[src/rtl/qadd_pkg.sv]
// rtl/qadd_pkg.sv - shared constants and width/bound helpers for qadd_pipe
package qadd_pkg;

    localparam logic OP_ADD = 1'b0;
    localparam logic OP_SUB = 1'b1;

    // One guard bit above the wider operand keeps a+b and a-b exact.
    function automatic int full_width(input int aw, input int bw);
        return ((aw > bw) ? aw : bw) + 1;
    endfunction

    function automatic longint bound_hi(input int ow);
        return (longint'(1) <<< (ow - 1)) - longint'(1);
    endfunction

    function automatic longint bound_lo(input int ow);
        return -(longint'(1) <<< (ow - 1));
    endfunction

endpackage

[src/rtl/qadd_sat.sv]
// rtl/qadd_sat.sv - combinational exact-sum to output-width converter
module qadd_sat
    import qadd_pkg::*;
#(
    parameter int FULLW    = 17,
    parameter int OWIDTH   = 17,
    parameter int SATURATE = 1
) (
    input  logic signed [FULLW-1:0]  sum_full,
    output logic signed [OWIDTH-1:0] sum_out,
    output logic                     ovf
);

    generate
        if (OWIDTH >= FULLW) begin : g_extend
            assign sum_out = OWIDTH'(sum_full);
            assign ovf     = 1'b0;
        end else begin : g_narrow
            localparam logic signed [FULLW-1:0] HI = FULLW'(bound_hi(OWIDTH));
            localparam logic signed [FULLW-1:0] LO = FULLW'(bound_lo(OWIDTH));

            logic over_hi;
            logic under_lo;

            assign over_hi = (sum_full > HI);
            assign under_lo = (sum_full < LO);
            assign ovf     = over_hi | under_lo;

            if (SATURATE != 0) begin : g_sat
                always_comb begin
                    sum_out = sum_full[OWIDTH-1:0];
                    if (over_hi) begin
                        sum_out = HI[OWIDTH-1:0];
                    end else if (under_lo) begin
                        sum_out = LO[OWIDTH-1:0];
                    end
                end
            end else begin : g_wrap
                assign sum_out = sum_full[OWIDTH-1:0];
            end
        end
    endgenerate

endmodule

[src/rtl/qadd_pipe.sv]
// rtl/qadd_pipe.sv - pipelined signed fixed-point add/sub with saturate/wrap
module qadd_pipe
    import qadd_pkg::*;
#(
    parameter int AWIDTH   = 16,
    parameter int BWIDTH   = 16,
    parameter int OWIDTH   = 17,
    parameter int LATENCY  = 2,
    parameter int SATURATE = 1
) (
    input  logic                     i_clk,
    input  logic                     i_rst_n,
    input  logic                     i_ce,
    input  logic                     i_valid,
    input  logic                     i_sub,
    input  logic signed [AWIDTH-1:0] i_a,
    input  logic signed [BWIDTH-1:0] i_b,
    input  logic                     i_ovf_clr,
    output logic                     o_valid,
    output logic signed [OWIDTH-1:0] o_sum,
    output logic                     o_ovf,
    output logic                     o_ovf_sticky
);

    localparam int FULLW = full_width(AWIDTH, BWIDTH);

    logic signed [FULLW-1:0]  a_ext;
    logic signed [FULLW-1:0]  b_ext;
    logic signed [FULLW-1:0]  exact_sum;
    logic signed [FULLW-1:0]  final_sum;
    logic                     final_valid;
    logic signed [OWIDTH-1:0] sat_sum;
    logic                     sat_ovf;

    assign a_ext     = FULLW'(i_a);
    assign b_ext     = FULLW'(i_b);
    assign exact_sum = (i_sub == OP_SUB) ? (a_ext - b_ext) : (a_ext + b_ext);

    // Stages before the output register carry the exact FULLW sum only.
    generate
        if (LATENCY == 1) begin : g_direct
            assign final_sum   = exact_sum;
            assign final_valid = i_valid;
        end else begin : g_pipe
            logic signed [FULLW-1:0] pipe_sum [LATENCY-1];
            logic [LATENCY-2:0]      pipe_valid;

            always_ff @(posedge i_clk) begin
                if (!i_rst_n) begin
                    pipe_valid <= '0;
                    for (int s = 0; s < LATENCY - 1; s++) begin
                        pipe_sum[s] <= '0;
                    end
                end else if (i_ce) begin
                    pipe_sum[0]   <= exact_sum;
                    pipe_valid[0] <= i_valid;
                    for (int s = 1; s < LATENCY - 1; s++) begin
                        pipe_sum[s]   <= pipe_sum[s-1];
                        pipe_valid[s] <= pipe_valid[s-1];
                    end
                end
            end

            assign final_sum   = pipe_sum[LATENCY-2];
            assign final_valid = pipe_valid[LATENCY-2];
        end
    endgenerate

    qadd_sat #(
        .FULLW    (FULLW),
        .OWIDTH   (OWIDTH),
        .SATURATE (SATURATE)
    ) u_sat (
        .sum_full (final_sum),
        .sum_out  (sat_sum),
        .ovf      (sat_ovf)
    );

    always_ff @(posedge i_clk) begin
        if (!i_rst_n) begin
            o_valid <= 1'b0;
            o_sum   <= '0;
            o_ovf   <= 1'b0;
        end else if (i_ce) begin
            o_valid <= final_valid;
            o_sum   <= sat_sum;
            o_ovf   <= final_valid & sat_ovf;
        end
    end

    // A sample leaving the output register sets the flag; set beats clear.
    always_ff @(posedge i_clk) begin
        if (!i_rst_n) begin
            o_ovf_sticky <= 1'b0;
        end else if (i_ce && o_valid && o_ovf) begin
            o_ovf_sticky <= 1'b1;
        end else if (i_ovf_clr) begin
            o_ovf_sticky <= 1'b0;
        end
    end

endmodule

[config.mk]
export PLATFORM = ihp-sg13g2
export DESIGN_NAME = qadd_pipe
export DESIGN_NICKNAME = d
export VERILOG_FILES = /design/src/rtl/qadd_pkg.sv /design/src/rtl/qadd_sat.sv /design/src/rtl/qadd_pipe.sv
export SDC_FILE = /design/constraint.sdc
export NUM_CORES = 1
export LEC_CHECK = 0
export ABC_CLOCK_PERIOD_IN_PS = 3500
export BUFFER_PORTS_ARGS = -buffer_cell sg13g2_buf_2
export CAP_MARGIN = 15
export CORE_ASPECT_RATIO = 0.7
export CORE_MARGIN = 20
export CORE_UTILIZATION = 62
export CTS_CLUSTER_DIAMETER = 50
export DETAILED_ROUTE_END_ITERATION = 12
export GPL_TIMING_DRIVEN = 0
export MAX_ROUTING_LAYER = Metal4
export PLACE_DENSITY = 0.94
export SYNTH_ARGS = -nofsm -noshare
export SYNTH_HDL_FRONTEND = slang
export SYNTH_HIERARCHICAL = 1
export SYNTH_SLANG_ARGS = --single-unit
[constraint.sdc]
create_clock -name i_clk -period 3.5 [get_ports i_clk]
set_input_delay 0 -clock i_clk [delete_from_list [all_inputs] [get_ports i_clk]]
set_output_delay 0 -clock i_clk [all_outputs]
set_load 0.01 [all_outputs]
# Word level (Yosys, flattened, before mapping)
# Memory sizes are Yosys's and may differ from the RTL's. A register that Yosys moved wholly into a read port is not among the register bits.
# Index checks and enable logic that the tools add are counted.
# Widths: inputs -> output; s select.
[word_totals]
regBits = 3
mem_bits_rw = 17
input_bits = 38
output_inout_bits = 20
elab_cells = 16
n_memories = 1
[memory_table]
columns = ["memory", "words", "width", "read_ports", "rd_clocked_by_memory_dff", "wr", "line", "text"]
rows = [
  ["g_pipe.pipe_sum", 1, 17, 1, 1, 1, "qadd_pipe.sv:45", "logic signed [FULLW-1:0] pipe_sum [LATENCY-1];"],
]
[op_classes]
add_sub_neg = 2
mux = 8
reduce_logical = 2
[op_table]
columns = ["op", "count"]
rows = [
  ["$mux 17", 2],
  ["$add 16x16->17", 1],
  ["$reduce_or 17->1", 1],
  ["$sub 16x16->17", 1],
  ["$mux 1", 6],
  ["$logic_not 1->1", 1],
]

# Longest topological paths before layout
# Gate-level depths: netlist (run 1).
[depth]
depth_word = 5
depth_mapped = 16
ltp_nobuf = 12

# Hierarchy
# The synthesis (run 1) kept the hierarchy.
[by_module_without_submodules]
columns = ["mod", "instances", "cells_per_inst", "area_per_inst_um2", "seq_area_each_um2"]
rows = [
  ["qadd_pipe", 1, 429, 5566.2, 1861.6],
  ["qadd_sat", 1, 19, 137.9, 0.0],
]

# Least setup slack after synthesis (run 1)
# No wires, ideal clock.
[synth_path]
path_type = "input-to-reg"
from = "in i_b[1]"
to = "mem g_pipe.pipe_sum[0][15]"
setup_ps = 117
arrival_time_ps = 1876
t_required_ps = 3383
path_slack_ps = 1507
stages = 16
n_path_buf = 4
path_cell_list = "buf_8 > or4_1 > buf_4 > or4_1 > buf_1 > nor3_1 > xnor2_1 > o21ai_1 > a221oi_1 > buf_1 > and3_1 > nand4_1 > nand2_1 > o21ai_1 > a221oi_1 > a21o_1"
[synth_between]
elab_chain_cells = 3
word_cells_on_any_way = 4
cone_classes = "add/sub: 2; mux: 2"
[synth_rtl]
columns = ["element", "line", "text"]
rows = [
  ["start: declaration", "qadd_pipe.sv:17", "input logic signed [BWIDTH-1:0] i_b,"],
  ["$add 16x16->17 or $sub 16x16->17 (tied branches)", "qadd_pipe.sv:37", "assign exact_sum = (i_sub == OP_SUB) ? (a_ext - b_ext) : (a_ext + b_ext);"],
  ["$mux 17 (*)", "qadd_pipe.sv:37", ""],
  ["$mux 17 (no source line) (*)", "n/a", ""],
  ["end: declaration", "qadd_pipe.sv:45", ""],
]
# Every way passes the cells marked *; elsewhere a longest branch is shown, timed or not.

# Worst setup path after layout (run 1)
[layout_path]
from = "in i_b[0]"
to = "mem g_pipe.pipe_sum[0][15]"
# Same word-level chain as after synthesis.

==> results of run 1 <==
==> logic make-up (layout without fill, tap and decap cells) <==
kind of cell,after synthesis,after routing,share of synthesized area (%)
muxes,1,1,0.318
buffers and inverters,67,140,8.59
AOI/OAI and AO/OA,98,98,17.3
other,2,39,0.254
xor gates and xnor gates,43,43,10.9
and+or+nand+nor,199,199,30.0
DFF,38,38,32.6
==> power by group <==
group | switching (mW) | internal [mW]
Clock | 0.0936 | 0.0957
Sequential | 0.0107 | 0.631
Combinational | 0.145 | 0.111
Total | 0.249 | 0.838
==> critical path: stages <==
cell      delay, ns
buf_8          0.06
buf_1          0.12
or4_1          0.22
buf_4          0.09
or4_1          0.20
buf_1          0.12
nor3_1         0.27
xnor2_1        0.16
o21ai_1        0.08
a221oi_1       0.14
buf_1          0.17
and3_1         0.15
nand4_1        0.13
nand2_1        0.10
o21ai_1        0.08
a221oi_1       0.15
a21o_1         0.11
==> final cells by class <==
type	count	area [µm²]
multi-input cells	341	3340
fillers	387	1970
flip-flops and latches	38	1860
repair buffers	62	548
plain buffers	47	381
tie cells	39	283
clock buffers	9	131
inverters	20	109
clock inverters	2	10.9
==> registers in the layout (all words and copies together), names as in the netlist <==
register,cells
o_valid,1
final_valid,1
o_ovf,1
g_pipe.pipe_sum,17
o_sum,17
o_ovf_sticky,1
==> per-layer routing <==
layer / GRT usage (%) / vias up / wire [µm] / part of all wire (%)
Metal5: - / - / 0 / 0
Metal4: 0 / 0 / 493 / 4.2
Metal3: 13.4 / 124 / 5120 / 44
Metal2: 24.0 / 1406 / 6140 / 52
Metal1: - / 1712 / - / -
==> stage by stage <==
| step | instances | power, mW | setup WS, ns |
|---|---|---|---|
| 2_1_floorplan | 485 | 0.829 | 1.51 |
| 3_3_place_gp | 529 | 0.882 | 1.24 |
| 3_5_place_dp | 545 | 0.900 | 1.05 |
| 4_1_cts | 558 | 1.09 | 1.28 |
| 5_1_grt | 558 | 1.14 | 0.995 |
| 6_report | 558 | 1.09 | 1.25 |
==> placed cells by master (no fill, tap or decap), types with 5 or more instances in the layout <==
cell,n
nand2_1,62
buf_1,60
a21oi_1,47
buf_2,44
nor2_1,43
dfrbpq_1,38
tiehi,38
xnor2_1,31
o21ai_1,25
inv_1,22
nor3_1,20
nor2b_1,15
nand3_1,14
xor2_1,12
buf_4,10
a221oi_1,10
a22oi_1,9
a21o_1,7
nand4_1,7
and2_1,6
nand2b_1,6
nor4_1,5
or2_1,5
==> synth_stat cells (6+ instances only) <==
cell type	instances	area, µm²
nor3_1	20	181
buf_1	44	319
and2_1	6	54.4
nand4_1	7	76.2
nor2_1	43	312
nor2b_1	15	136
inv_1	20	109
o21ai_1	25	227
a21o_1	7	88.9
xor2_1	12	174
xnor2_1	31	450
nand2b_1	6	54.4
nand3_1	14	127
a21oi_1	47	426
a221oi_1	10	145
a22oi_1	9	97.6
nand2_1	62	450
dfrbpq_1	38	1860
==> final timing paths <==
path | endpoint | slack [ns] | depth (start not counted)
max reg2reg | g_pipe.pipe_sum[0][16]$_SDFFCE_PN0P_ | 2.87 | 4
max | g_pipe.pipe_sum[0][15]$_SDFFCE_PN0P_ | 1.25 | 17
min reg2reg | o_sum[4]$_SDFFE_PN0P_ | 0.30 | 2
min | g_pipe.pipe_sum[0][0]$_SDFFCE_PN0P_ | 0.01 | 3
==> impl_metrics.ini, run 1 <==
[clock_tree]
cts_setup_buffers = 0
tritoncts = done
htree_levels = 3
clk_path_buf_depth = 2
cts_resized = 0
cts_num_sinks = 38
clock_latency_ns = 0.22
cts-buffers-inserted = 9
hold_buffers = 2
cts_root_buf = buf_4
path_clk_slew_ns = 0.04

[run]
maxCapViolCount = 0

[timing]
drv_fanout = 0
skew_ns = 0.00416
drv_slew = 0
hold_ws_ns = 0.00970
min_period_ns = 2.25
timing.setup.tns_ns = 0
rsz0062_at_grt = no
worst_slew_pin_slew_ns = 0.306
finalCritPeriodShare_pct = 64.3
setup-violations-final = 0
hold_viol = 0
timing.fmax_ghz = 0.445
maxSlewHeadroom_pct = 87.8

[worst_setup_path]
cp-start-kind = input pin
worstReg2RegStart = g_pipe.pipe_sum[0][16]$_SDFFCE_PN0P_
crit_arrival_ns = 2.36
cp-end-kind = flip-flop
worstPathMaxFanout = 8
worstPathRequired_ns = 3.61
crit_type = in2reg
crit_path_start = i_b[0]

[route]
first_iter_violations = 153
ant_nets = 0
wire_per_inst_um = 21.1
drt_pass1_iterations = 4
route.detailed.drc = 0
vias = 3242
routed_via_density = 5.81
wl_mm = 11.8

[place]
placed_area_mm2 = 0.00649
place.gp.congestion = 0.622
dpl.hpwl_mm = 9.86
portBuffers = 44

[synthesis]
syn_avg_cell_area_um2 = 12.7
synthFlopType = dfrbpq_1
synth-warning-count = 4
synthCells = 448
yosys_register_bits = 38
syn_area_mm2 = 0.00570
yosysUniqueCellTypes = 31
synth.yosys.seq_area_share_pct = 32.6

[pwr]
power_density_mw_per_mm2 = 163
p_leak_nw = 160
peakVddDrop_uv = 2350

[floorplanning]
die_x_um = 155
die_y_um = 120
start_util_pct = 66.1
tapCellCount = 0
fp-row-count = 20
ios = 58
core_area_mm2 = 0.00864
die_area_mm2 = 0.0186

[finish]
drive_above_1_share_pct = 10.4
num_antenna_cells = 0
fin_nets = 596
syn2layout_area_growth_pct = 16.8
fin_area_mm2 = 0.00666
fin_util_pct = 77.1

[status]
outcome = finished clean

[min_path]
hp-class = in2reg
hp-start = i_rst_n

[grt]
grt_antenna_before_repair = 0
first_global_vias = 3185
track_usage_pct = 12.6
grt_first_pass_wirelength_mm = 19.4
grt-ovfl-total = 0
grt_max_degree = 9
Note: power is estimated with default switching activity, not from simulation.
==> inputs of run 2 (changes only) <==
Settings changed: ABC_CLOCK_PERIOD_IN_PS 3500 to 1950, CORE_UTILIZATION 62 to 53, PLACE_DENSITY 0.94 to 0.86.
Clock period 3.5 ns to 1.95 ns, I/O delays scaled along.
==> impl_metrics.ini, run 2 (same netlist as run 1, synthesis figures left out) <==
[route]
vias = 3318
wl_mm = 12.5
first_iter_violations = 177
wire_per_inst_um = 21.3
routed_via_density = 5.63
ant_nets = 0
route.detailed.drc = 0
drt_pass1_iterations = 4

[timing]
min_period_ns = 1.97
hold_viol = 0
drv_fanout = 0
finalCritPeriodShare_pct = 101
timing.fmax_ghz = 0.507
maxSlewHeadroom_pct = 90.2
skew_ns = 0.00316
drv_slew = 0
fin_ws_ns = -0.0220
setup-violations-final = 2
worst_slew_pin_slew_ns = 0.246
hold_ws_ns = 0.0965
rsz0062_at_grt = yes

[floorplanning]
core_area_mm2 = 0.0103
die_area_mm2 = 0.0208
tapCellCount = 0
start_util_pct = 55.4
die_x_um = 164
ios = 58
fp-row-count = 22
die_y_um = 127

[finish]
fin_cells = 589
mostFrequentLayoutCells = buf_1 (82), nand2_1 (60), buf_2 (51), a21oi_1 (45), nor2_1 (42)
syn2layout_area_growth_pct = 23.8
reg.largest.list = g_pipe.pipe_sum x17, o_sum x17
num_antenna_cells = 0
regArea_mm2 = 0.00186
fin_nets = 627
drive_above_1_share_pct = 13.4
num-fill-cells = 567
multiInputGateArea_mm2 = 0.00342
layout_commonest_cell = buf_1

[clock_tree]
cts_root_buf = buf_4
clk_path_buf_depth = 2
tritoncts = done
cts-buffers-inserted = 9
path_clk_slew_ns = 0.04
clock_latency_ns = 0.22
cts_num_sinks = 38
htree_levels = 3

[place]
dp_cells = 545
place.gp.congestion = 0.618
dpl.hpwl_mm = 9.80
portBuffers = 44

[worst_setup_path]
crit_type = in2reg
r2r_setup_slack_ns = 1.32
crit_arrival_ns = 2.08
worstPathRequired_ns = 2.05
worst_r2r_path_depth = 4
worstReg2RegStart = g_pipe.pipe_sum[0][16]$_SDFFCE_PN0P_
regToRegEndpoint = g_pipe.pipe_sum[0][16]$_SDFFCE_PN0P_
worstPathMaxFanout = 6
cp-end-kind = flip-flop
cp-start-kind = input pin

[min_path]
hold_path_end = g_pipe.pipe_sum[0][16]$_SDFFCE_PN0P_
hp-class = in2reg
hp-start = i_b[14]
min_path_cells = 5

[pwr]
total_power_mw = 2.00
peakVddDrop_uv = 6620
p_leak_nw = 228
power_density_mw_per_mm2 = 283

[grt]
track_usage_pct = 11.4
grt_first_pass_wirelength_mm = 20.1
grt_max_degree = 9
grt-ovfl-total = 0
grt_antenna_before_repair = 0
first_global_vias = 3361

[status]
violations = negative setup slack
outcome = finished with violations

[run]
maxCapViolCount = 0
[run 2: cell count changes in the layout (fill, tap and decap cells not counted), moves of 2 or more]
| cell | change |
|---|---|
| nor3_2 | +2 |
| a21oi_1 | -2 |
| nor4_2 | +4 |
| buf_1 | +22 |
| buf_2 | +7 |
| nand2_1 | -2 |
| nor4_1 | -4 |
| nor3_1 | -2 |
| nand2_2 | +2 |
| a21oi_2 | +2 |
| buf_16 | +2 |
[run 2: power breakdown]
group	internal (mW)	switching, mW
registers	1.13	0.0187
clock network	0.172	0.168
logic	0.229	0.277
total	1.53	0.463
[run 2: per-layer routing]
metal   part of all wire (%)  GRT usage (%)  wire [µm]  vias up
Metal5                     0              -          0        -
Metal4                   4.2          0.111        520        0
Metal3                    44           12.9       5510      114
Metal2                    52           20.7       6490     1433
Metal1                     -              -          -     1771
[run 2: worst max path at each step]
stage               startpoint                                    to  slack (ns)  cells past startpoint
floorplan               i_b[1]  g_pipe.pipe_sum[0][15]$_SDFFCE_PN0P_       -0.02                     14
global placement        i_b[1]  g_pipe.pipe_sum[0][15]$_SDFFCE_PN0P_       -0.28                     14
detailed placement      i_b[0]  g_pipe.pipe_sum[0][15]$_SDFFCE_PN0P_       -0.51                     15
CTS                     i_b[0]  g_pipe.pipe_sum[0][15]$_SDFFCE_PN0P_        0.02                     17
global route            i_b[0]  g_pipe.pipe_sum[0][15]$_SDFFCE_PN0P_       -0.13                     16
finish                  i_b[0]  g_pipe.pipe_sum[0][15]$_SDFFCE_PN0P_       -0.02                     16
[run 2: metrics by stage]
| stage | utilization, % | setup TNS, ns | cell area, µm² | setup slack [ns] |
|---|---|---|---|---|
| after floorplan | - | -0.0204 | 5980 | -0.0204 |
| after global placement | 61.9 | -1.01 | 6380 | -0.283 |
| after detailed placement | 63.1 | -2.55 | 6500 | -0.511 |
| after CTS | 67.1 | 0 | 6910 | 0.0165 |
| after global routing | 68.6 | -0.550 | 7060 | -0.135 |
| final | 68.6 | -0.0302 | 7060 | -0.0220 |
[run 2: critical path: stages]
cell	delay (ns)
buf_16	0.06
buf_16	0.07
or4_1	0.19
buf_8	0.10
or4_1	0.27
buf_1	0.10
nand2_2	0.04
xor2_1	0.19
buf_2	0.13
nor3_2	0.04
o21ai_1	0.13
nand4_1	0.22
nand3_1	0.12
mux2_1	0.18
a221oi_1	0.15
a21o_1	0.10
[run 2: repair_timing]
action	CTS	global route
hold buffers	3	0
setup buffers	22	12
endpoints found under the hold margin	4	0
gates resized for setup	11	12
setup endpoints to repair	6	7
pin swaps	20	14
[run 2: layout make-up]
| class | instances | area share, % |
|---|---|---|
| Inverter | 20 | 1.57 |
| Tie cell | 39 | 4.01 |
| Timing Repair Buffer | 94 | 11.9 |
| Clock buffer | 9 | 1.85 |
| Clock inverter | 2 | 0.154 |
| Buffer | 46 | 5.76 |
| Multi-Input combinational cell | 341 | 48.4 |
| Sequential cell | 38 | 26.4 |
